This run uses the IHP SG13G2 PDK with a modified .lib file. The gates' delay, capacitance and power values were changed, so the results differ from those of the original IHP SG13G2. The other PDK files (.lef, .gds, wire RC) are unchanged.

[src/rtl/nibble_serial_add_ctrl_pkg.sv]
// nsa_pkg: shared state encoding and slice width for the nibble-serial adder.
// Contents:
//   state_e   - sequencer states IDLE/RUN/DONE
//   NIBBLE_W  - width of the single adder slice
package nsa_pkg;
  localparam int NIBBLE_W = 4;
  typedef enum logic [1:0] {
    IDLE = 2'b00,
    RUN  = 2'b01,
    DONE = 2'b10
  } state_e;
endpackage

[src/rtl/nibble_serial_add_ctrl_if.sv]
// nibble_serial_add_ctrl_if: operand/result handshake bundle for the nibble-serial adder.
// Signals:
//   in_valid/in_ready   - operand handshake (source -> adder)
//   a, b, cin           - operands and carry-in
//   sub                 - subtract request, present only with NIBBLE_ADD_SUB_EN
//   out_valid/out_ready - result handshake (adder -> consumer)
//   sum, cout           - result and carry-out
// Modports: master = source/consumer side, slave = adder side.
interface nibble_serial_add_ctrl_if
  import nsa_pkg::*;
#(
  parameter int NIBBLES = 4
);
  localparam int W = NIBBLE_W * NIBBLES;
  logic         in_valid;
  logic         in_ready;
  logic [W-1:0] a;
  logic [W-1:0] b;
  logic         cin;
`ifdef NIBBLE_ADD_SUB_EN
  logic         sub;
`endif
  logic         out_valid;
  logic         out_ready;
  logic [W-1:0] sum;
  logic         cout;
`ifdef NIBBLE_ADD_SUB_EN
  modport master (output in_valid, a, b, cin, sub, out_ready,
                  input  in_ready, out_valid, sum, cout);
  modport slave  (input  in_valid, a, b, cin, sub, out_ready,
                  output in_ready, out_valid, sum, cout);
`else
  modport master (output in_valid, a, b, cin, out_ready,
                  input  in_ready, out_valid, sum, cout);
  modport slave  (input  in_valid, a, b, cin, out_ready,
                  output in_ready, out_valid, sum, cout);
`endif
endinterface

[src/rtl/nibble_serial_add_ctrl_add4_slice.sv]
// add4_slice: combinational 4-bit ripple adder built from gate-level full adders.
// Ports:
//   a, b - nibble operands
//   ci   - carry in
//   s    - nibble sum
//   c4   - carry out of bit 3
module add4_slice
  import nsa_pkg::*;
(
  input  logic [NIBBLE_W-1:0] a,
  input  logic [NIBBLE_W-1:0] b,
  input  logic                ci,
  output logic [NIBBLE_W-1:0] s,
  output logic                c4
);
  logic [NIBBLE_W:0] c;
  assign c[0] = ci;
  for (genvar i = 0; i < NIBBLE_W; i++) begin : g_fa
    assign s[i]   = a[i] ^ b[i] ^ c[i];
    assign c[i+1] = (a[i] & b[i]) | (c[i] & (a[i] ^ b[i]));
  end
  assign c4 = c[NIBBLE_W];
endmodule

[src/rtl/nibble_serial_add_ctrl.sv]
// nibble_serial_add_ctrl: wide adder that reuses one 4-bit slice, one nibble per clock, LSB first.
// Ports:
//   clk  - clock, rising edge
//   rst  - synchronous active-high reset
//   bus  - operand/result handshake (slave modport of nibble_serial_add_ctrl_if)
//   busy - high while an operation is running or its result is waiting
// Optional: define NIBBLE_ADD_SUB_EN to add a sub input that turns the op into a - b
// (cout = 1 then means no borrow).
module nibble_serial_add_ctrl
  import nsa_pkg::*;
#(
  parameter int NIBBLES = 4
) (
  input  logic                     clk,
  input  logic                     rst,
  nibble_serial_add_ctrl_if.slave  bus,
  output logic                     busy
);
  localparam int W  = NIBBLE_W * NIBBLES;
  localparam int IW = $clog2(NIBBLES);
  localparam logic [IW-1:0] LAST = IW'(NIBBLES - 1);

  state_e        state_q, state_d;
  logic [IW-1:0] idx_q, idx_d;
  logic          carry_q, carry_d;
  logic [W-1:0]  a_sh_q, a_sh_d;
  logic [W-1:0]  b_sh_q, b_sh_d;
  logic [W-1:0]  sum_q, sum_d;
  logic          cout_q, cout_d;
  logic [NIBBLE_W-1:0] s4;
  logic          c4;
  logic          sub_i;

`ifdef NIBBLE_ADD_SUB_EN
  assign sub_i = bus.sub;
`else
  assign sub_i = 1'b0;
`endif

  add4_slice u_slice (
    .a  (a_sh_q[NIBBLE_W-1:0]),
    .b  (b_sh_q[NIBBLE_W-1:0]),
    .ci (carry_q),
    .s  (s4),
    .c4 (c4)
  );

  assign bus.in_ready  = (state_q == IDLE) & ~rst;
  assign bus.out_valid = state_q == DONE;
  assign bus.sum       = sum_q;
  assign bus.cout      = cout_q;
  assign busy          = state_q != IDLE;

  always_comb begin
    state_d = state_q;
    idx_d   = idx_q;
    carry_d = carry_q;
    a_sh_d  = a_sh_q;
    b_sh_d  = b_sh_q;
    sum_d   = sum_q;
    cout_d  = cout_q;
    unique case (state_q)
      IDLE: if (bus.in_valid && bus.in_ready) begin
        // subtraction is a + ~b + 1, so the carry seed replaces cin
        a_sh_d  = bus.a;
        b_sh_d  = sub_i ? ~bus.b : bus.b;
        carry_d = sub_i ? 1'b1 : bus.cin;
        idx_d   = '0;
        state_d = RUN;
      end
      RUN: begin
        // each slice result enters at the top so after NIBBLES shifts nibble 0 sits at the bottom
        sum_d   = {s4, sum_q[W-1:NIBBLE_W]};
        a_sh_d  = a_sh_q >> NIBBLE_W;
        b_sh_d  = b_sh_q >> NIBBLE_W;
        carry_d = c4;
        idx_d   = (idx_q == LAST) ? '0 : idx_q + 1'b1;
        state_d = (idx_q == LAST) ? DONE : RUN;
        cout_d  = (idx_q == LAST) ? c4 : cout_q;
      end
      DONE: state_d = bus.out_ready ? IDLE : DONE;
      default: state_d = IDLE;
    endcase
  end

  always_ff @(posedge clk) begin
    if (rst) begin
      state_q <= IDLE;
      idx_q   <= '0;
      carry_q <= 1'b0;
      a_sh_q  <= '0;
      b_sh_q  <= '0;
      sum_q   <= '0;
      cout_q  <= 1'b0;
    end else begin
      state_q <= state_d;
      idx_q   <= idx_d;
      carry_q <= carry_d;
      a_sh_q  <= a_sh_d;
      b_sh_q  <= b_sh_d;
      sum_q   <= sum_d;
      cout_q  <= cout_d;
    end
  end
endmodule

[src/flat_wrapper.sv]
// flat-port wrapper written by rule: the top's interface ports become plain ports
module nibble_serial_add_ctrl_flat import nsa_pkg::*;
#(
  parameter int NIBBLES = 4
)
  (clk, rst, busy, bus_in_valid, bus_a, bus_b, bus_cin, bus_out_ready, bus_in_ready, bus_out_valid, bus_sum, bus_cout);
  nibble_serial_add_ctrl_if #(.NIBBLES(NIBBLES)) bus_i ();
  input  logic clk;
  input  logic rst;
  output logic busy;
  input wire logic [$bits(bus_i.in_valid)-1:0] bus_in_valid;
  input wire logic [$bits(bus_i.a)-1:0] bus_a;
  input wire logic [$bits(bus_i.b)-1:0] bus_b;
  input wire logic [$bits(bus_i.cin)-1:0] bus_cin;
  input wire logic [$bits(bus_i.out_ready)-1:0] bus_out_ready;
  output wire logic [$bits(bus_i.in_ready)-1:0] bus_in_ready;
  output wire logic [$bits(bus_i.out_valid)-1:0] bus_out_valid;
  output wire logic [$bits(bus_i.sum)-1:0] bus_sum;
  output wire logic [$bits(bus_i.cout)-1:0] bus_cout;
  assign bus_i.in_valid = bus_in_valid;
  assign bus_i.a = bus_a;
  assign bus_i.b = bus_b;
  assign bus_i.cin = bus_cin;
  assign bus_i.out_ready = bus_out_ready;
  assign bus_in_ready = bus_i.in_ready;
  assign bus_out_valid = bus_i.out_valid;
  assign bus_sum = bus_i.sum;
  assign bus_cout = bus_i.cout;
  nibble_serial_add_ctrl #(.NIBBLES(NIBBLES)) u_core (.clk(clk), .rst(rst), .bus(bus_i), .busy(busy));
endmodule
[config.mk]
export PLATFORM = ihp-sg13g2
export DESIGN_NAME = nibble_serial_add_ctrl_flat
export DESIGN_NICKNAME = d
export VERILOG_FILES = /design/src/rtl/nibble_serial_add_ctrl_pkg.sv /design/src/rtl/nibble_serial_add_ctrl_if.sv /design/src/rtl/nibble_serial_add_ctrl_add4_slice.sv /design/src/rtl/nibble_serial_add_ctrl.sv /design/src/flat_wrapper.sv
export SDC_FILE = /design/constraint.sdc
export NUM_CORES = 1
export LEC_CHECK = 0
export BUFFER_PORTS_ARGS = -buffer_cell sg13g2_buf_2
export CAP_MARGIN = 15
export CORE_AREA = 22 22 146 149
export CTS_BUF_LIST = sg13g2_buf_16
export DETAILED_ROUTE_END_ITERATION = 8
export DIE_AREA = 0 0 168 171
export GPL_TIMING_DRIVEN = 0
export LIB_FILES = /design/modified/sg13g2_stdcell_typ_1p20V_25C.lib
export PLACE_DENSITY = 0.52
export SETUP_SLACK_MARGIN = 0.15
export SLEW_MARGIN = 20
export SYNTH_ARGS = -nofsm -noshare
export SYNTH_HDL_FRONTEND = slang
export SYNTH_SLANG_ARGS = --single-unit
[constraint.sdc]
create_clock -name clk -period 0.8 [get_ports clk]
set_input_delay 0.24 -clock clk [delete_from_list [all_inputs] [get_ports clk]]
set_output_delay 0.24 -clock clk [all_outputs]
set_load 0.03 [all_outputs]
[ihp-sg13g2_excerpts/config.mk]
# Excerpt of ihp-sg13g2/config.mk
# The design's config.mk overrides what is set with ?=.
export DONT_USE_CELLS += \
sg13g2_lgcp_1 \
sg13g2_sighold \
sg13g2_slgcp_1 \
sg13g2_dfrbp_2
export CORE_MARGIN ?= 17.5
export PLACE_DENSITY ?= 0.65
export MIN_ROUTING_LAYER    ?= Metal2
export MAX_ROUTING_LAYER    ?= Metal5
[ihp-sg13g2_excerpts/tech.lef]
# Excerpt of ihp-sg13g2/lef/sg13g2_tech.lef
LAYER Metal2
  TYPE ROUTING ;
  DIRECTION VERTICAL ;
  PITCH 0.48 ;
  WIDTH 0.20 ;
END Metal2
LAYER Metal3
  TYPE ROUTING ;
  DIRECTION HORIZONTAL ;
  PITCH 0.42 ;
  WIDTH 0.20 ;
END Metal3
LAYER Metal4
  TYPE ROUTING ;
  DIRECTION VERTICAL ;
  PITCH 0.48 ;
  WIDTH 0.20 ;
END Metal4
LAYER Metal5
  TYPE ROUTING ;
  DIRECTION HORIZONTAL ;
  PITCH 0.42 ;
  WIDTH 0.20 ;
END Metal5
# Excerpt of ihp-sg13g2/lef/sg13g2_stdcell.lef
SITE CoreSite
  CLASS CORE ;
  SIZE 0.48 BY 3.78 ;
END CoreSite
[ihp-sg13g2_excerpts/setRC.tcl]
# Excerpt of ihp-sg13g2/setRC.tcl
# kohm/um and pF/um, for estimates until the routed wires are extracted.
set_layer_rc -layer Metal2 -resistance 2.53519E-03 -capacitance 1.69121E-04
set_layer_rc -layer Metal3 -resistance 1.54329E-03 -capacitance 1.82832E-04
set_layer_rc -layer Metal4 -resistance 6.31424E-04 -capacitance 1.66454E-04
set_layer_rc -layer Metal5 -resistance 6.84051E-04 -capacitance 8.57431E-05
set_wire_rc -signal -resistance 2.07259E-03 -capacitance 1.73072E-04
set_wire_rc -clock -resistance 2.48603E-03 -capacitance 1.44812E-04
[ihp-sg13g2_excerpts/modified/cells.lib]
/* Modified .lib (not the original IHP SG13G2 values) */
/* Excerpt of the modified library that the flow read. Cells: for some kinds of gate, the type with
   the most instances after synthesis of run 1. It also covers part of the worst setup path after
   layout of run 1. Some of that path's arcs have their delay table, with only the index points near
   the path's slews and loads. Where several tables fit an arc's edges, the slowest sets its delay;
   tables that set no delay on this path are left out. The other tables are samples, cut to their
   first index points. Other cells, attributes and tables are omitted. */
/* /design/modified/sg13g2_stdcell_typ_1p20V_25C.lib (modified) */
library (sg13g2_stdcell_typ_1p20V_25C) {
  delay_model : table_lookup;
  capacitive_load_unit (1,pf);
  leakage_power_unit : "1pW";
  time_unit : "1ns";
  voltage_unit : "1V";
  input_threshold_pct_fall : 50;
  input_threshold_pct_rise : 50;
  nom_voltage : 1.2;
  output_threshold_pct_fall : 50;
  output_threshold_pct_rise : 50;
  slew_lower_threshold_pct_fall : 20;
  slew_lower_threshold_pct_rise : 20;
  slew_upper_threshold_pct_fall : 80;
  slew_upper_threshold_pct_rise : 80;
  power_lut_template (POWER_7x7ds1) {
    variable_1 : input_transition_time;
    variable_2 : total_output_net_capacitance;
  }
  lu_table_template (TIMING_DELAY_7x7ds1) {
    variable_1 : input_net_transition;
    variable_2 : total_output_net_capacitance;
  }
  power_lut_template (passive_POWER_7x1ds1) {
    variable_1 : input_transition_time;
  }
  cell (sg13g2_a21oi_1) {
    area : 9.072;
    cell_leakage_power : 105.319;
    pin (Y) {
      direction : "output";
      function : "!((A1*A2)+B1)";
    }
    pin (A1) {
      direction : "input";
      capacitance : 0.00322489;
    }
    pin (A2) {
      direction : "input";
      capacitance : 0.00326295;
    }
    pin (B1) {
      direction : "input";
      capacitance : 0.00307977;
    }
  }
  cell (sg13g2_a221oi_1) {
    area : 14.5152;
    pin (Y) {
      direction : "output";
      function : "!((A1*A2)+(B1*B2)+C1)";
      timing () {
        related_pin : "B1";
        timing_sense : negative_unate;
        timing_type : combinational;
        when : "(A1 * !A2 * B2 * !C1)";
        cell_rise (TIMING_DELAY_7x7ds1) {
          index_1 ("0.0186, 0.0966");
          index_2 ("0.001, 0.0234");
          values ( \
            "0.09639, 0.299194", \
            "0.123326, 0.32921" \
          );
        }
      }
    }
    pin (A1) {
      direction : "input";
      capacitance : 0.00317421;
    }
    pin (A2) {
      direction : "input";
      capacitance : 0.00321264;
    }
    pin (B1) {
      direction : "input";
      capacitance : 0.00312925;
    }
    pin (B2) {
      direction : "input";
      capacitance : 0.00323203;
    }
    pin (C1) {
      direction : "input";
      capacitance : 0.00305581;
    }
  }
  cell (sg13g2_and2_1) {
    area : 9.072;
    cell_leakage_power : 78.4377;
    pin (X) {
      direction : "output";
      function : "(A*B)";
      timing () {
        related_pin : "A";
        timing_sense : positive_unate;
        timing_type : combinational;
        cell_fall (TIMING_DELAY_7x7ds1) {
          index_1 ("0.0186, 0.0966");
          index_2 ("0.001, 0.0234");
          values ( \
            "0.0389025, 0.0774856", \
            "0.0620569, 0.101602" \
          );
        }
      }
    }
    pin (A) {
      direction : "input";
      capacitance : 0.00333075;
    }
    pin (B) {
      direction : "input";
      capacitance : 0.00332232;
    }
  }
  cell (sg13g2_buf_16) {
    area : 45.36;
    pin (X) {
      direction : "output";
      function : "A";
      timing () {
        related_pin : "A";
        timing_sense : positive_unate;
        timing_type : combinational;
        cell_fall (TIMING_DELAY_7x7ds1) {
          index_1 ("0.0186, 0.0966, 0.174");
          index_2 ("0.001, 0.3744");
          values ( \
            "0.0631229, 0.12956", \
            "0.100157, 0.167888", \
            "0.124746, 0.194519" \
          );
        }
      }
    }
    pin (A) {
      direction : "input";
      capacitance : 0.0160269;
    }
  }
  cell (sg13g2_buf_4) {
    area : 14.5152;
    cell_leakage_power : 205.786;
    pin (X) {
      direction : "output";
      function : "A";
    }
    pin (A) {
      direction : "input";
      capacitance : 0.00348002;
    }
  }
  cell (sg13g2_dfrbpq_1) {
    area : 48.9888;
    cell_leakage_power : 561.568;
    pin (Q) {
      direction : "output";
      function : "IQ";
      timing () {
        related_pin : "CLK";
        timing_sense : non_unate;
        timing_type : rising_edge;
        cell_fall (TIMING_DELAY_7x7ds1) {
          index_1 ("0.0186, 0.0966");
          index_2 ("0.001, 0.0234, 0.039");
          values ( \
            "0.0894853, 0.121288, 0.141364", \
            "0.111299, 0.143175, 0.16333" \
          );
        }
      }
    }
    pin (CLK) {
      direction : "input";
      capacitance : 0.00373907;
      internal_power () {
        rise_power (passive_POWER_7x1ds1) {
          index_1 ("0.0186, 0.0966");
          values ( \
            "0.0101631, 0.00980766" \
          );
        }
      }
    }
    pin (D) {
      direction : "input";
      capacitance : 0.00191649;
    }
    pin (RESET_B) {
      direction : "input";
      capacitance : 0.00686699;
    }
    ff (IQ,IQN) {
      clear : "RESET_B'";
      clocked_on : "CLK";
      next_state : "D";
    }
  }
  cell (sg13g2_inv_1) {
    area : 5.4432;
    cell_leakage_power : 57.9629;
    pin (Y) {
      direction : "output";
      function : "!(A)";
      timing () {
        related_pin : "A";
        timing_sense : negative_unate;
        timing_type : combinational;
        cell_rise (TIMING_DELAY_7x7ds1) {
          index_1 ("0.0186, 0.0966, 0.174");
          index_2 ("0.001, 0.0234");
          values ( \
            "0.0117219, 0.0483912", \
            "0.022705, 0.072606", \
            "0.0281918, 0.0917871" \
          );
        }
      }
    }
    pin (A) {
      direction : "input";
      capacitance : 0.0040431;
    }
  }
  cell (sg13g2_mux2_1) {
    area : 18.144;
    cell_leakage_power : 275.9;
    pin (X) {
      direction : "output";
      function : "(!S*A0)+(S*A1)";
      timing () {
        related_pin : "A0";
        timing_sense : positive_unate;
        timing_type : combinational;
        cell_rise (TIMING_DELAY_7x7ds1) {
          index_1 ("0.0186, 0.0966");
          index_2 ("0.001, 0.0234, 0.039");
          values ( \
            "0.068431, 0.1296, 0.168049", \
            "0.0991918, 0.160649, 0.199182" \
          );
        }
      }
      internal_power () {
        related_pin : "S";
        rise_power (POWER_7x7ds1) {
          index_1 ("0.0186, 0.0966");
          index_2 ("0.001, 0.0234");
          values ( \
            "0.0121629, 0.0126729", \
            "0.0120405, 0.0125246" \
          );
        }
      }
    }
    pin (A0) {
      direction : "input";
      capacitance : 0.00258591;
    }
    pin (A1) {
      direction : "input";
      capacitance : 0.00268269;
    }
    pin (S) {
      direction : "input";
      capacitance : 0.00469679;
    }
  }
  cell (sg13g2_nand2_1) {
    area : 7.2576;
    cell_leakage_power : 59.3093;
    pin (Y) {
      direction : "output";
      function : "!(A*B)";
      timing () {
        related_pin : "A";
        timing_sense : negative_unate;
        timing_type : combinational;
        cell_rise (TIMING_DELAY_7x7ds1) {
          index_1 ("0.0186, 0.0966, 0.174");
          index_2 ("0.001, 0.0234");
          values ( \
            "0.0224908, 0.0859917", \
            "0.0432685, 0.128218", \
            "0.0536375, 0.161675" \
          );
        }
      }
    }
    pin (A) {
      direction : "input";
      capacitance : 0.00337654;
    }
    pin (B) {
      direction : "input";
      capacitance : 0.0034844;
    }
  }
  cell (sg13g2_nor2_1) {
    area : 7.2576;
    cell_leakage_power : 69.6557;
    pin (Y) {
      direction : "output";
      function : "!(A+B)";
      internal_power () {
        related_pin : "B";
        rise_power (POWER_7x7ds1) {
          index_1 ("0.0186, 0.0966, 0.174");
          index_2 ("0.001, 0.0234, 0.039");
          values ( \
            "0.00304878, 0.00361903, 0.00362245", \
            "0.00293493, 0.00327331, 0.00332179", \
            "0.00314524, 0.00324312, 0.00326911" \
          );
        }
      }
    }
    pin (A) {
      direction : "input";
      capacitance : 0.00349678;
    }
    pin (B) {
      direction : "input";
      capacitance : 0.00335692;
    }
  }
  cell (sg13g2_nor2_2) {
    area : 10.8864;
    pin (Y) {
      direction : "output";
      function : "!(A+B)";
      timing () {
        related_pin : "A";
        timing_sense : negative_unate;
        timing_type : combinational;
        cell_rise (TIMING_DELAY_7x7ds1) {
          index_1 ("0.0186, 0.0966, 0.174");
          index_2 ("0.001, 0.0234, 0.039");
          values ( \
            "0.0271823, 0.0732801, 0.104576", \
            "0.0432824, 0.0944596, 0.126305", \
            "0.0514674, 0.110904, 0.144607" \
          );
        }
      }
    }
    pin (A) {
      direction : "input";
      capacitance : 0.00667382;
    }
    pin (B) {
      direction : "input";
      capacitance : 0.00644497;
    }
  }
  cell (sg13g2_o21ai_1) {
    area : 9.072;
    cell_leakage_power : 77.2504;
    pin (Y) {
      direction : "output";
      function : "!((A1+A2)*B1)";
      timing () {
        related_pin : "A1";
        timing_sense : negative_unate;
        timing_type : combinational;
        cell_rise (TIMING_DELAY_7x7ds1) {
          index_1 ("0.0186, 0.0966");
          index_2 ("0.001, 0.0234");
          values ( \
            "0.0481259, 0.161011", \
            "0.0686508, 0.184343" \
          );
        }
      }
    }
    pin (A1) {
      direction : "input";
      capacitance : 0.00377614;
    }
    pin (A2) {
      direction : "input";
      capacitance : 0.00374147;
    }
    pin (B1) {
      direction : "input";
      capacitance : 0.00359479;
    }
  }
  cell (sg13g2_or2_1) {
    area : 9.072;
    cell_leakage_power : 87.3202;
    pin (X) {
      direction : "output";
      function : "(A+B)";
    }
    pin (A) {
      direction : "input";
      capacitance : 0.00239469;
    }
    pin (B) {
      direction : "input";
      capacitance : 0.00222821;
    }
  }
  cell (sg13g2_or2_2) {
    area : 10.8864;
    pin (X) {
      direction : "output";
      function : "(A+B)";
      timing () {
        related_pin : "B";
        timing_sense : positive_unate;
        timing_type : combinational;
        cell_fall (TIMING_DELAY_7x7ds1) {
          index_1 ("0.0186, 0.0966");
          index_2 ("0.001, 0.0468");
          values ( \
            "0.0799589, 0.134948", \
            "0.103991, 0.159152" \
          );
        }
      }
    }
    pin (A) {
      direction : "input";
      capacitance : 0.00238241;
    }
    pin (B) {
      direction : "input";
      capacitance : 0.00221512;
    }
  }
  cell (sg13g2_tiehi) {
    area : 7.2576;
    cell_leakage_power : 45.8722;
    pin (L_HI) {
      direction : "output";
      function : "1";
    }
  }
  cell (sg13g2_xnor2_1) {
    area : 14.5152;
    cell_leakage_power : 136.337;
    pin (Y) {
      direction : "output";
      function : "!(A^B)";
      timing () {
        related_pin : "A";
        timing_sense : non_unate;
        timing_type : combinational;
        cell_rise (TIMING_DELAY_7x7ds1) {
          index_1 ("0.0186, 0.0966, 0.174");
          index_2 ("0.001, 0.0234");
          values ( \
            "0.0473246, 0.162181", \
            "0.0712859, 0.190167", \
            "0.0861711, 0.214339" \
          );
        }
      }
    }
    pin (A) {
      direction : "input";
      capacitance : 0.00590288;
    }
    pin (B) {
      direction : "input";
      capacitance : 0.00534273;
    }
  }
}
The following results are with the modified .lib, not the original.
[Word-level counts from Yosys, hierarchy flattened]
Cells that the tools add are included.
Word-level totals
  bits in registers: 54
  bits in latches: 0
  bits in writable memories: 0
  ROM bits: 0
  logic and storage cells: 53
  memories kept: 0
Operators by class
  add/subtract/negate cells: 1
  multiply operators: 0
  divide/modulo/power cells: 0
  magnitude comparators: 0
  eq/ne operators: 4
  shifts and indexed selects: 0
  multiplexer cells: 13
  bitwise gates (word level): 22
  reduce and logical (&&, ||, !) cells: 6
Operators with widths (number)
  $pmux 16 s2: 2
  $mux 16: 2
  $mux 2: 5
  $and 1x1->1: 9
  $xor 1x1->1: 8
  $pmux 2 s3: 1
  $eq 2x2->1 const B: 2
  $or 1x1->1: 4
  $pmux 2 s2: 1
  $reduce_and 2->1: 2
  $reduce_bool 2->1: 2
  $add 2x1->2 const B: 1
  $eq 2x1->1 const B: 1
  $logic_not 2->1: 1
  $ne 2x2->1 const B: 1
  $pmux 1 s2: 1
  $logic_and 1x1->1: 1
  $mux 1: 1
  $not 1->1: 1

[Longest topological paths before layout]
Gate-level depths: netlist of run 1.
  depth in word-level cells: 10
  depth in mapped cells: 8
  mapped depth without buffers: 5

[By module]
From an unflattened synthesis of run 1, not the netlist that was laid out.
Unflattened totals
  cell total of the unflattened synthesis: 311
  area total of the unflattened synthesis: 5390.5 um^2
Modules (own cells, without submodules)
  nibble_serial_add_ctrl: instances 1, cells an instance 289, area an instance 5149.2 um^2, sequential area each 2645.4 um^2
  add4_slice: instances 1, cells an instance 22, area an instance 241.3 um^2, sequential area each 0.0 um^2

[Worst setup path before layout of run 1]
OpenSTA, ideal clock, no wires.
  path kind: in2out
  start point: in rst
  end point: out bus_in_ready
  data arrival time: 0.624 ns
  path slack: -0.064 ns
  stages on the path: 3
  cells stage by stage: buf_4 > buf_1 > nor2_1
Between the ends
  word-level cells in the longest chain between the ends: 2
Ends and longest elaborated chain
  start, declared: RTL line flat_wrapper.sv:9  | input logic rst;
  $not 1->1: RTL line nibble_serial_add_ctrl.sv:48  | assign bus.in_ready = (state_q == IDLE) & ~rst;
  $and 1x1->1: RTL line nibble_serial_add_ctrl.sv:48
  end, declared: RTL line flat_wrapper.sv:16  | output wire logic [$bits(bus_i.in_ready)-1:0] bus_in_ready;
No other way between the ends.

[Worst setup path after layout of run 1]
  start point: reg u_core.state_q[0]
  end point: reg u_core.carry_q
Between the ends
  word-level cells in the longest chain between the ends: 5
Ends and longest elaborated chain
  start, declared: RTL line nibble_serial_add_ctrl.sv:23  | state_e state_q, state_d;
  start signal, assigned: RTL line nibble_serial_add_ctrl.sv:96  | state_q <= state_d;
  $logic_not 2->1: RTL line nibble_serial_add_ctrl.sv:48, nibble_serial_add_ctrl.sv:62
  $and 1x1->1: RTL line nibble_serial_add_ctrl.sv:48
  $logic_and 1x1->1: RTL line nibble_serial_add_ctrl.sv:63  | IDLE: if (bus.in_valid && bus.in_ready) begin
  $ne 2x2->1 (no line)
  $reduce_and 2->1 (no line)
  end signal, assigned: RTL line nibble_serial_add_ctrl.sv:98  | carry_q <= carry_d;
  end, declared: RTL line nibble_serial_add_ctrl.sv:25  | logic carry_q, carry_d;
Several ways; a longest one is shown, not always the timed one.
A chain may end at the register's enable or synchronous reset.

[The excerpt's cells in the synthesized netlist of run 1]
Instances and area
  nor2_1: number 63, area 457.2 um^2
  dfrbpq_1: number 54, area 2645.4 um^2
  nand2_1: number 32, area 232.2 um^2
  mux2_1: number 24, area 435.5 um^2
  a21oi_1: number 19, area 172.4 um^2
  buf_4: number 7, area 101.6 um^2
  or2_1: number 6, area 54.4 um^2
  o21ai_1: number 5, area 45.4 um^2
  inv_1: number 5, area 27.2 um^2
  xnor2_1: number 4, area 58.1 um^2
  a221oi_1: number 2, area 29.0 um^2
  nor2_2: number 2, area 21.8 um^2
  and2_1: number 2, area 18.1 um^2
  tiehi: number 1, area 7.3 um^2
  types not in the excerpt (14): number 64, area 640.1 um^2
  all cells: number 290, area 4945.7 um^2

[Worst setup path after layout of run 1, arc by arc]
With extracted wires. A load is pins plus wire; the timer also models wire resistance, so a delay can differ from the table's value at that load.
Launch
  path kind: reg2reg
  clock arrival at the launching flip-flop: 0.1617 ns
Arcs
  dfrbpq_1: pins CLK->Q, transitions rise->fall, wire delay to the input 0.0000 ns, input transition 0.0270 ns, fanout 1, output load 0.0088 pF, cell delay 0.1028 ns, output arrival 0.2645 ns
  buf_8: pins A->X, transitions fall->fall, wire delay to the input 0.0001 ns, input transition 0.0207 ns, fanout 2, output load 0.0244 pF, cell delay 0.0722 ns, output arrival 0.3368 ns
  buf_16: pins A->X, transitions fall->fall, wire delay to the input 0.0004 ns, input transition 0.0243 ns, fanout 5, output load 0.0198 pF, cell delay 0.0691 ns, output arrival 0.4063 ns
  or2_2: pins B->X, transitions fall->fall, wire delay to the input 0.0003 ns, input transition 0.0199 ns, fanout 3, output load 0.0173 pF, cell delay 0.0998 ns, output arrival 0.5064 ns
  buf_4: pins A->X, transitions fall->fall, wire delay to the input 0.0002 ns, input transition 0.0369 ns, fanout 1, output load 0.0110 pF, cell delay 0.0781 ns, output arrival 0.5847 ns
  nor2_2: pins A->Y, transitions fall->rise, wire delay to the input 0.0002 ns, input transition 0.0239 ns, fanout 2, output load 0.0146 pF, cell delay 0.0564 ns, output arrival 0.6412 ns
  buf_8: pins A->X, transitions rise->rise, wire delay to the input 0.0002 ns, input transition 0.0520 ns, fanout 2, output load 0.0236 pF, cell delay 0.0809 ns, output arrival 0.7224 ns
  a22oi_1: pins B1->Y, transitions rise->fall, wire delay to the input 0.0002 ns, input transition 0.0262 ns, fanout 2, output load 0.0083 pF, cell delay 0.0731 ns, output arrival 0.7956 ns
  and2_1: pins A->X, transitions fall->fall, wire delay to the input 0.0001 ns, input transition 0.0762 ns, fanout 1, output load 0.0044 pF, cell delay 0.0619 ns, output arrival 0.8576 ns
  a221oi_1: pins B1->Y, transitions fall->rise, wire delay to the input 0.0000 ns, input transition 0.0178 ns, fanout 1, output load 0.0025 pF, cell delay 0.1096 ns, output arrival 0.9672 ns
End of the path
  data arrival time: 0.9672 ns
  required time: 0.8793 ns
  path slack: -0.0879 ns

The following results are with the modified .lib, not the original.
==> qor.csv, run 1 <==
metric,value,unit
tightest_slew,280,ps
die_y,171,um
drive_above_1_share,0.431,
cp_cell_sequence,buf_8 -> buf_16 -> or2_2 -> buf_4 -> nor2_2 -> buf_8 -> a22oi_1 -> and2_1 -> a221oi_1,
final_max_slew_viol_count,0,
cts_sinks,54,
vias_per_cell,5.05,
final_cells,464,
grt_first_pass_wirelength,17200,um
start_util,0.320,
num_rows,33,
crit_top_cell,buf_8,
seqPwrFrac,0.422,
area_delta_synth_final,67.6,%
clkPwrFrac,0.395,
die-area,28700,um2
hpwl,7990,um
crit_required,880,ps
status,"complete, but fails checks",
regArea,2650,um2
yosys_warnings,1,
cts_tree,done,
vias,2342,
crit_type,register to register,
dr.pass1.iters,4,
violations,negative setup slack,
clk_path_buf_depth,2,
grt_use_metal2,0.139,
pwr-share-comb,0.184,
grt_use_metal3,0.0834,
utilization,0.537,
busiest_layer,Metal2,
cts_buffers,9,
synthCells,290,
hold_viol,0,
final-setup-viol-count,41,
crit_family,buffers and inverters,
drv_fanout,0,
drcViolationCount,0,
max_stage_delay,110,ps
root_buffer,buf_16,
yosysSeqAreaShare,0.535,
post_drt_wl_per_cell,23.7,um
crit_buf_inv,4,
fillers,844,
cap_viol_max_count,0,
min_period_over_period,1.11,
io_pins,57,
fin_skew,2.45,ps
drt_iter0_markers,86,
nWellTaps,0,
metal4_usage,0,
internal_power,0.00708,W
ys_ff_latch,54,
clk_transition_reported_paths,30,ps
gp_congestion,0.506,
period_minus_slack,888,ps
ys_types,28,
drt_wl_total,11000,um
reg2reg_setup_slack,-90,ps
dpl_cell_area,6230,um2
power_density,1040,nW/um2
crit_fanout,5,
min_path_type,input port to register,
multiInputGateArea,2440,um2
ant_nets,0,
clock_latency,160,ps
grt_pass1_vias,2567,
antenna_cells,0,
max_clock_freq,1130,MHz
hold_ws,168,ps
cts-hold-fix-buffers,0,
htreeDepth,3,
rsz0062_at_grt,true,
fin_ws,-87.9,ps
arrival,970,ps
finalInstanceArea,8290,um2
peakVddDrop,13.2,mV
syn_avg_cell_area,17.1,um2
synth_area,4950,um2
grt_use_total,0.0538,
grt-ovfl-total,0,
cp_slowest_cell,a221oi_1,
switching_share,0.176,
grt_start_max_net_pins,9,
core_area,15400,um2
die_x,168,um
max-slew-margin-rel,0.889,
p_leak,417,nW
switchingPower,0.00151,W
nets,496,
port_buffers,55,
grt_antenna_before_repair,0,
critPathLaunchType,register,
worstSetupEndpointType,register,
dp_cells,416,
Yosys cell counts:
| master | count | share of area |
|---|---|---|
| a21o_2 | 2 | 0.0059 |
| a221oi_1 | 2 | 0.0059 |
| nor2_2 | 2 | 0.0044 |
| and2_1 | 2 | 0.0037 |
| buf_8 | 1 | 0.0048 |
| mux2_1 | 24 | 0.088 |
| xnor2_1 | 4 | 0.012 |
| buf_1 | 7 | 0.010 |
| dfrbpq_1 | 54 | 0.53 |
| and4_1 | 1 | 0.0029 |
| a21o_1 | 1 | 0.0026 |
| tiehi | 1 | 0.0015 |
| a22oi_1 | 10 | 0.022 |
| a21oi_2 | 1 | 0.0029 |
| buf_4 | 7 | 0.021 |
| nor2_1 | 63 | 0.092 |
| a21oi_1 | 19 | 0.035 |
| buf_2 | 4 | 0.0073 |
| and3_1 | 1 | 0.0026 |
| or2_1 | 6 | 0.011 |
| o21ai_1 | 5 | 0.0092 |
| nand2b_1 | 1 | 0.0018 |
| xor2_1 | 2 | 0.0059 |
| nor2b_1 | 2 | 0.0037 |
| nand2_1 | 32 | 0.047 |
| nand3_1 | 5 | 0.0092 |
| inv_1 | 5 | 0.0055 |
| nor3_1 | 26 | 0.048 |
kinds of logic (layout without fill, tap and decap cells):
group           count (synthesis)  count (layout)  synth area share
simple gates                  141             141             0.226
flops                          54              54             0.535
compound gates                 40              40            0.0832
mux                            24              24            0.0880
buf+inv                        24             145            0.0484
xor+xnor                        6               6            0.0176
other cells                     1              54           0.00147
flip-flops by register name, indices dropped and copies added, names as in the netlist:
name             cells
u_core.a_sh_q       16
u_core.b_sh_q       16
u_core.bus.sum      16
u_core.idx_q         2
u_core.state_q       2
u_core.bus.cout      1
u_core.carry_q       1
cell type report:
class                      instances  share of cell area
sequential                        54               0.320
multi-input combinational        211               0.294
timing repair buffer             105               0.216
buffer                            19              0.0644
clock buffer                       9              0.0493
tie                               54              0.0473
clock inverter                     7             0.00460
inverter                           5             0.00394
worst register-to-register path: stages (launching register included):
cell and delay [ps]:
dfrbpq_1 100, buf_8 70, buf_16 70, or2_2 100, buf_4 80, nor2_2 60, buf_8 80, a22oi_1 70
and2_1 60, a221oi_1 110
cells in the final DEF, fill, tap and decap left out, drive strengths merged:
master / instances
xor2: 2
a221oi: 2
and3: 1
nor2b: 2
buf: 133
nand2b: 1
a21o: 3
nor3: 26
inv: 12
mux2: 24
nand3: 5
and2: 2
or2: 6
xnor2: 4
dfrbpq: 54
nor2: 65
and4: 1
nand2: 32
a21oi: 20
tiehi: 54
a22oi: 10
o21ai: 5
layer usage:
layer   vias up  part of all wire  wire length (um)
Metal1     1314                 -                 -
Metal2     1010              0.57              6220
Metal3       18              0.43              4720
Metal4        0            0.0061                67
Metal5        -                 0                 0
final timing paths:
check	startpoint	to	cells past startpoint
max	u_core.state_q[0]	u_core.carry_q	9
min	rst	u_core.bus.sum[0]	2
max reg2reg	u_core.state_q[0]	u_core.carry_q	9
min reg2reg	u_core.a_sh_q[4]	u_core.a_sh_q[4]	2
power by group through the flow:
| stage | Sequential [W] | Clock, W | Combinational [W] |
|---|---|---|---|
| final | 0.00362 | 0.00339 | 0.00158 |
| after global routing | 0.00364 | 0.00353 | 0.00167 |
| after CTS | 0.00362 | 0.00345 | 0.00146 |
| after detailed placement | 0.00364 | 0 | 0.000922 |
| after global placement | 0.00364 | 0 | 0.000878 |
| after floorplan | 0.00364 | 0 | 0.000663 |
metrics by stage:
step	setup TNS [ps]	worst slack, ps	power (W)
after floorplan	0	52.9	0.00431
after global placement	-1940	-109	0.00452
after detailed placement	-18730	-512	0.00457
after CTS	-1420	-86.9	0.00853
after global routing	-3190	-114	0.00884
final	-1210	-87.9	0.00859
timing repair:
item                                   4_1_cts  5_1_grt
setup buffers                               24        8
gates resized for setup                    136       32
endpoints found under the hold margin        0        0
pin swaps                                   57       20
setup endpoints to repair                   60       63
Power figures use the tool's default switching activity.
==> run 2, diff against run 1 <==
--- a/config.mk
+++ b/config.mk
@@ -13,7 +13,7 @@
 export DIE_AREA = 0 0 168 171
 export GPL_TIMING_DRIVEN = 0
 export LIB_FILES = /design/modified/sg13g2_stdcell_typ_1p20V_25C.lib
-export PLACE_DENSITY = 0.52
+export PLACE_DENSITY = 0.5
 export SETUP_SLACK_MARGIN = 0.15
 export SLEW_MARGIN = 20
 export SYNTH_ARGS = -nofsm -noshare
==> constraint.sdc (replaced) <==
create_clock -name clk -period 1.11 [get_ports clk]
set_input_delay 0.333 -clock clk [delete_from_list [all_inputs] [get_ports clk]]
set_output_delay 0.333 -clock clk [all_outputs]
set_load 0.03 [all_outputs]
The following results are with the modified .lib, not the original.
==> qor.csv, run 2 (synthesis results as in run 1) <==
metric,value,unit
status,"complete, no violations",
crit_required,780,ps
period_minus_slack,1040,ps
p_leak,458,nW
final-setup-viol-count,0,
root_buffer,buf_16,
clk_transition_reported_paths,30,ps
grt-ovfl-total,0,
crit_type,input port to primary output,
io_pins,57,
tightest_slew,207,ps
multiInputGateArea,2070,um2
drive_above_1_share,0.230,
regArea,2650,um2
cts_sinks,54,
hold_viol,0,
grt_pass1_vias,2487,
grt_antenna_before_repair,0,
drv_fanout,0,
final_max_slew_viol_count,0,
drt_iter0_markers,87,
clk_path_buf_depth,2,
critPathLaunchType,input port,
die_y,171,um
area_delta_synth_final,37.7,%
nWellTaps,0,
dr.pass1.iters,4,
die_x,168,um
cts-hold-fix-buffers,0,
grt_start_max_net_pins,9,
num_rows,33,
clock_latency,160,ps
min_period_over_period,0.938,
core_area,15400,um2
gp_congestion,0.504,
drt_wl_total,10400,um
max_clock_freq,960,MHz
fin_ws,68.7,ps
layout_commonest_cell,nor2_1,
place_ws,-378,ps
rsz0062_at_grt,true,
port_buffers,55,
antenna_cells,0,
max-slew-margin-rel,0.918,
crit_fanout,4,
cts_buffers,9,
htreeDepth,3,
die-area,28700,um2
reg2reg_setup_slack,160,ps
arrival,710,ps
grt_use_total,0.0520,
power_density,840,nW/um2
vias,2201,
fillers,980,
nets,472,
grt_first_pass_wirelength,16400,um
cap_viol_max_count,0,
min_path_type,register to register,
cts_tree,done,
worstSetupEndpointType,primary output,
vias_per_cell,5.06,
drcViolationCount,0,
peakVddDrop,7.62,mV
final.setup.tns,0,ps
ant_nets,0,
fin_skew,1.55,ps
post_drt_wl_per_cell,23.8,um
start_util,0.320,
hpwl,7970,um
layout_common_cells,"nor2_1, buf_2, dfrbpq_1, tiehi, nand2_1",
[run 2: cell count changes in the layout (fill, tap and decap cells not counted), moves of 11 or more]
cell     change
nand2_2     -14
nor3_1      +20
nand2_1     +14
nor2_2      -25
nor3_2      -20
buf_2       +11
a21oi_1     +15
nor2_1      +25
buf_16      -17
buf_8       -18
a21oi_2     -15
[run 2: path summary, 6_finish.rpt]
path / to / depth (start not counted) / from
min reg2reg: u_core.a_sh_q[11] / 2 / u_core.a_sh_q[11]
min: u_core.a_sh_q[11] / 2 / u_core.a_sh_q[11]
max: bus_in_ready / 6 / rst
max reg2reg: u_core.b_sh_q[9] / 9 / u_core.state_q[0]
[run 2: timing repair]
action                     CTS  global route
gates resized for setup     37            17
cloned                       0             0
setup buffers                6             2
setup endpoints to repair   41            36
pin swaps                    2             2
[run 2: area by class of cell]
cell class / count / share of cell area
multi-input combinational: 211 / 0.304
clock buffer: 9 / 0.0600
tie: 54 / 0.0576
timing repair buffer: 81 / 0.141
buffer: 19 / 0.0434
inverter: 5 / 0.00400
sequential: 54 / 0.388
clock inverter: 2 / 0.00160
[run 2: metal layers]
layer   track usage  routed length (um)  part of all wire
Metal5            0                   0                 0
Metal2        0.128                5480              0.53
Metal4            0                  43            0.0041
Metal3       0.0857                4840              0.47
[run 2: stage by stage]
stage,cells,cell area [um2],power [W],util,hold slack (ps)
after floorplan,343,5340,0.00301,-,175
after global placement,398,5840,0.00316,0.378,181
after detailed placement,416,5970,0.00320,0.386,182
after CTS,433,6680,0.00572,0.432,187
after global routing,435,6810,0.00590,0.441,192
final,435,6810,0.00572,0.441,187
[run 2: report_power, final]
group	internal, W	switching [W]
sequential	0.00255	0.0000491
clock	0.00177	0.000655
combinational	0.000413	0.000280
[run 2: worst max-delay path, cell delays in order]
cell and delay [ps]:
buf_16 60, buf_16 70, buf_16 70, buf_16 70, nor2_2 40, buf_8 80
==> run 3, diff against run 2 <==
--- a/config.mk
+++ b/config.mk
@@ -7,10 +7,10 @@
 export LEC_CHECK = 0
 export BUFFER_PORTS_ARGS = -buffer_cell sg13g2_buf_2
 export CAP_MARGIN = 15
-export CORE_AREA = 22 22 146 149
+export CORE_AREA = 22 22 151 154
 export CTS_BUF_LIST = sg13g2_buf_16
 export DETAILED_ROUTE_END_ITERATION = 8
-export DIE_AREA = 0 0 168 171
+export DIE_AREA = 0 0 173 176
 export GPL_TIMING_DRIVEN = 0
 export LIB_FILES = /design/modified/sg13g2_stdcell_typ_1p20V_25C.lib
 export PLACE_DENSITY = 0.5
@@ -18,4 +18,5 @@
 export SLEW_MARGIN = 20
 export SYNTH_ARGS = -nofsm -noshare
 export SYNTH_HDL_FRONTEND = slang
+export SYNTH_HIERARCHICAL = 1
 export SYNTH_SLANG_ARGS = --single-unit
The following results are with the modified .lib, not the original.
==> qor.csv, run 3 <==
metric,value,unit
critPathLaunchType,register,
grt_pass1_vias,2740,
ys.flop_type,dfrbpq_1,
antenna_cells,0,
ys_top_cells_by_area,"dfrbpq_1, a221oi_1, mux2_1, nand2_1, a21oi_1",
num_rows,34,
cts_buffers,9,
die_y,176,um
crit_family,buffers and inverters,
synth.top_cell.area_share,0.491,
crit_required,780,ps
fin_ws,-21.6,ps
grt_start_max_net_pins,9,
layout_common_cells,"buf_2, tiehi, dfrbpq_1",
ant_nets,0,
reg2reg_setup_slack,10,ps
p_leak,487,nW
die_x,173,um
clock_latency,160,ps
arrival,800,ps
status,"complete, but fails checks",
grt-ovfl-total,0,
io_pins,57,
synth_common_cells,"dfrbpq_1, nand2_1, a21oi_1",
start_util,0.326,
nets,518,
power,0.00581,W
clk_transition_reported_paths,30,ps
area_delta_synth_final,39.2,%
power_density,774,nW/um2
final_max_slew_viol_count,0,
nWellTaps,0,
switchingPower,0.00100,W
layout_commonest_cell,buf_2,
clkPwrFrac,0.414,
vias_per_cell,5.21,
whs_path_depth,2,
grt_antenna_before_repair,0,
max_clock_freq,884,MHz
yosysSeqAreaShare,0.491,
die-area,30400,um2
rsz0062_at_grt,true,
crit_top_cell,buf_8,
period_minus_slack,1130,ps
final-setup-viol-count,1,
clk_path_buf_depth,2,
drcViolationCount,0,
cts_sinks,54,
synth_most_common_cell,dfrbpq_1,
peakVddDrop,11.7,mV
cts-hold-fix-buffers,0,
cp.depth,9,
gp_congestion,0.508,
switching_share,0.173,
min_period_over_period,1.02,
max_stage_delay,100,ps
cp_slowest_cell,dfrbpq_1,
htreeDepth,3,
yosys_warnings,5,
hold_viol,0,
cap_viol_max_count,0,
r2r_start,u_core/state_q[0],
core_area,16500,um2
tightest_slew,234,ps
violations,negative setup slack,
drive_above_1_share,0.247,
root_buffer,buf_16,
max-slew-margin-rel,0.906,
post_drt_wl_per_cell,25.3,um
fin_skew,1.28,ps
r2r_end,u_core/a_sh_q[12],
hpwl,9240,um
crit_type,register to primary output,
drt_iter0_markers,94,
worstSetupEndpointType,primary output,
min-delay-start,u_core/a_sh_q[14],
fillers,998,
crit_buf_inv,7,
pwr-share-comb,0.138,
syn_avg_cell_area,17.3,um2
synthCells,311,
cp_cell_sequence,buf_8 -> buf_16 -> buf_16 -> nor2_2 -> buf_1 -> buf_8 -> inv_4 -> nor2_2 -> buf_8,
dr.pass1.iters,4,
synth_area,5390,um2
seqPwrFrac,0.448,
grt_first_pass_wirelength,18700,um
internal_power,0.00481,W
drv_fanout,0,
cts_tree,done,
crit_fanout,2,
worstHoldEndpoint,u_core/a_sh_q[14],
vias,2506,
min_path_type,register to register,
port_buffers,54,
hold_ws,196,ps
ys_ff_latch,54,
drt_wl_total,12200,um
yosysTopAreaCell,dfrbpq_1,
ys_types,29,
reg2regPathDepth,14,
grt_use_total,0.0553,
[run 3: worst max-delay path by stage]
stage | from | slack [ps] | endpoint
finish | u_core/state_q[0] | -20 | bus_in_ready
global route | u_core/state_q[0] | -80 | u_core/a_sh_q[12]
CTS | u_core/state_q[0] | 30 | bus_in_ready
global placement | rst | 10 | bus_in_ready
floorplan | rst | 170 | bus_in_ready
detailed placement | rst | -340 | bus_in_ready
[run 3: layout make-up]
class,count,area (um2),area share
multi-input combinational,203,2140,0.285
sequential,54,2650,0.353
timing repair buffer,106,1210,0.161
inverter,27,165,0.0220
tie,54,392,0.0522
buffer,26,530,0.0706
clock inverter,2,10.9,0.00145
clock buffer,9,408,0.0544
[run 3: cells by family after synthesis]
family	count (synthesis)	synth area share
compound gates	82	0.165
xor+xnor	8	0.0215
buf+inv	53	0.115
flops	54	0.491
mux	16	0.0539
other cells	1	0.00135
simple gates	97	0.152
[run 3: power by group through the flow]
| stage | combinational [W] | clock [W] | sequential, W |
|---|---|---|---|
| after detailed placement | 0.000630 | 0 | 0.00262 |
| after floorplan | 0.000420 | 0 | 0.00263 |
| after CTS | 0.000738 | 0.00243 | 0.00260 |
| final | 0.000804 | 0.00240 | 0.00260 |
| after global routing | 0.000866 | 0.00251 | 0.00261 |
| after global placement | 0.000598 | 0 | 0.00262 |
[run 3: per-stage QoR]
| step | setup slack [ps] | utilization | std cells | setup TNS [ps] | cell area, um2 |
|---|---|---|---|---|---|
| floorplan | 167 | - | 364 | 0 | 5790 |
| global placement | 14.5 | 0.380 | 418 | 0 | 6280 |
| detailed placement | -340 | 0.390 | 442 | -949 | 6450 |
| CTS | 26.6 | 0.439 | 470 | 0 | 7260 |
| global route | -83.5 | 0.454 | 481 | -197 | 7510 |
| finish | -21.6 | 0.454 | 481 | -21.6 | 7510 |
[run 3: what timing repair did]
| item | in CTS | in global routing |
|---|---|---|
| resized for setup | 37 | 33 |
| pin swaps | 3 | 31 |
| setup endpoints to repair | 23 | 47 |
| setup buffers | 17 | 11 |
[run 3: worst reg2reg max path, delay by kind of cell, from the launching register on]
kind | cells | stage delay, ps
AOI/OAI and AO/OA | 1 | 80
buffers and inverters | 11 | 740
DFF | 1 | 100
and+or+nand+nor | 2 | 110
[run 3: metal layers]
layer	vias up	track usage	routed length, um
Metal5	-	0	0
Metal4	0	0	36
Metal3	14	0.0870	5530
Metal2	1097	0.141	6600
Metal1	1395	-	-
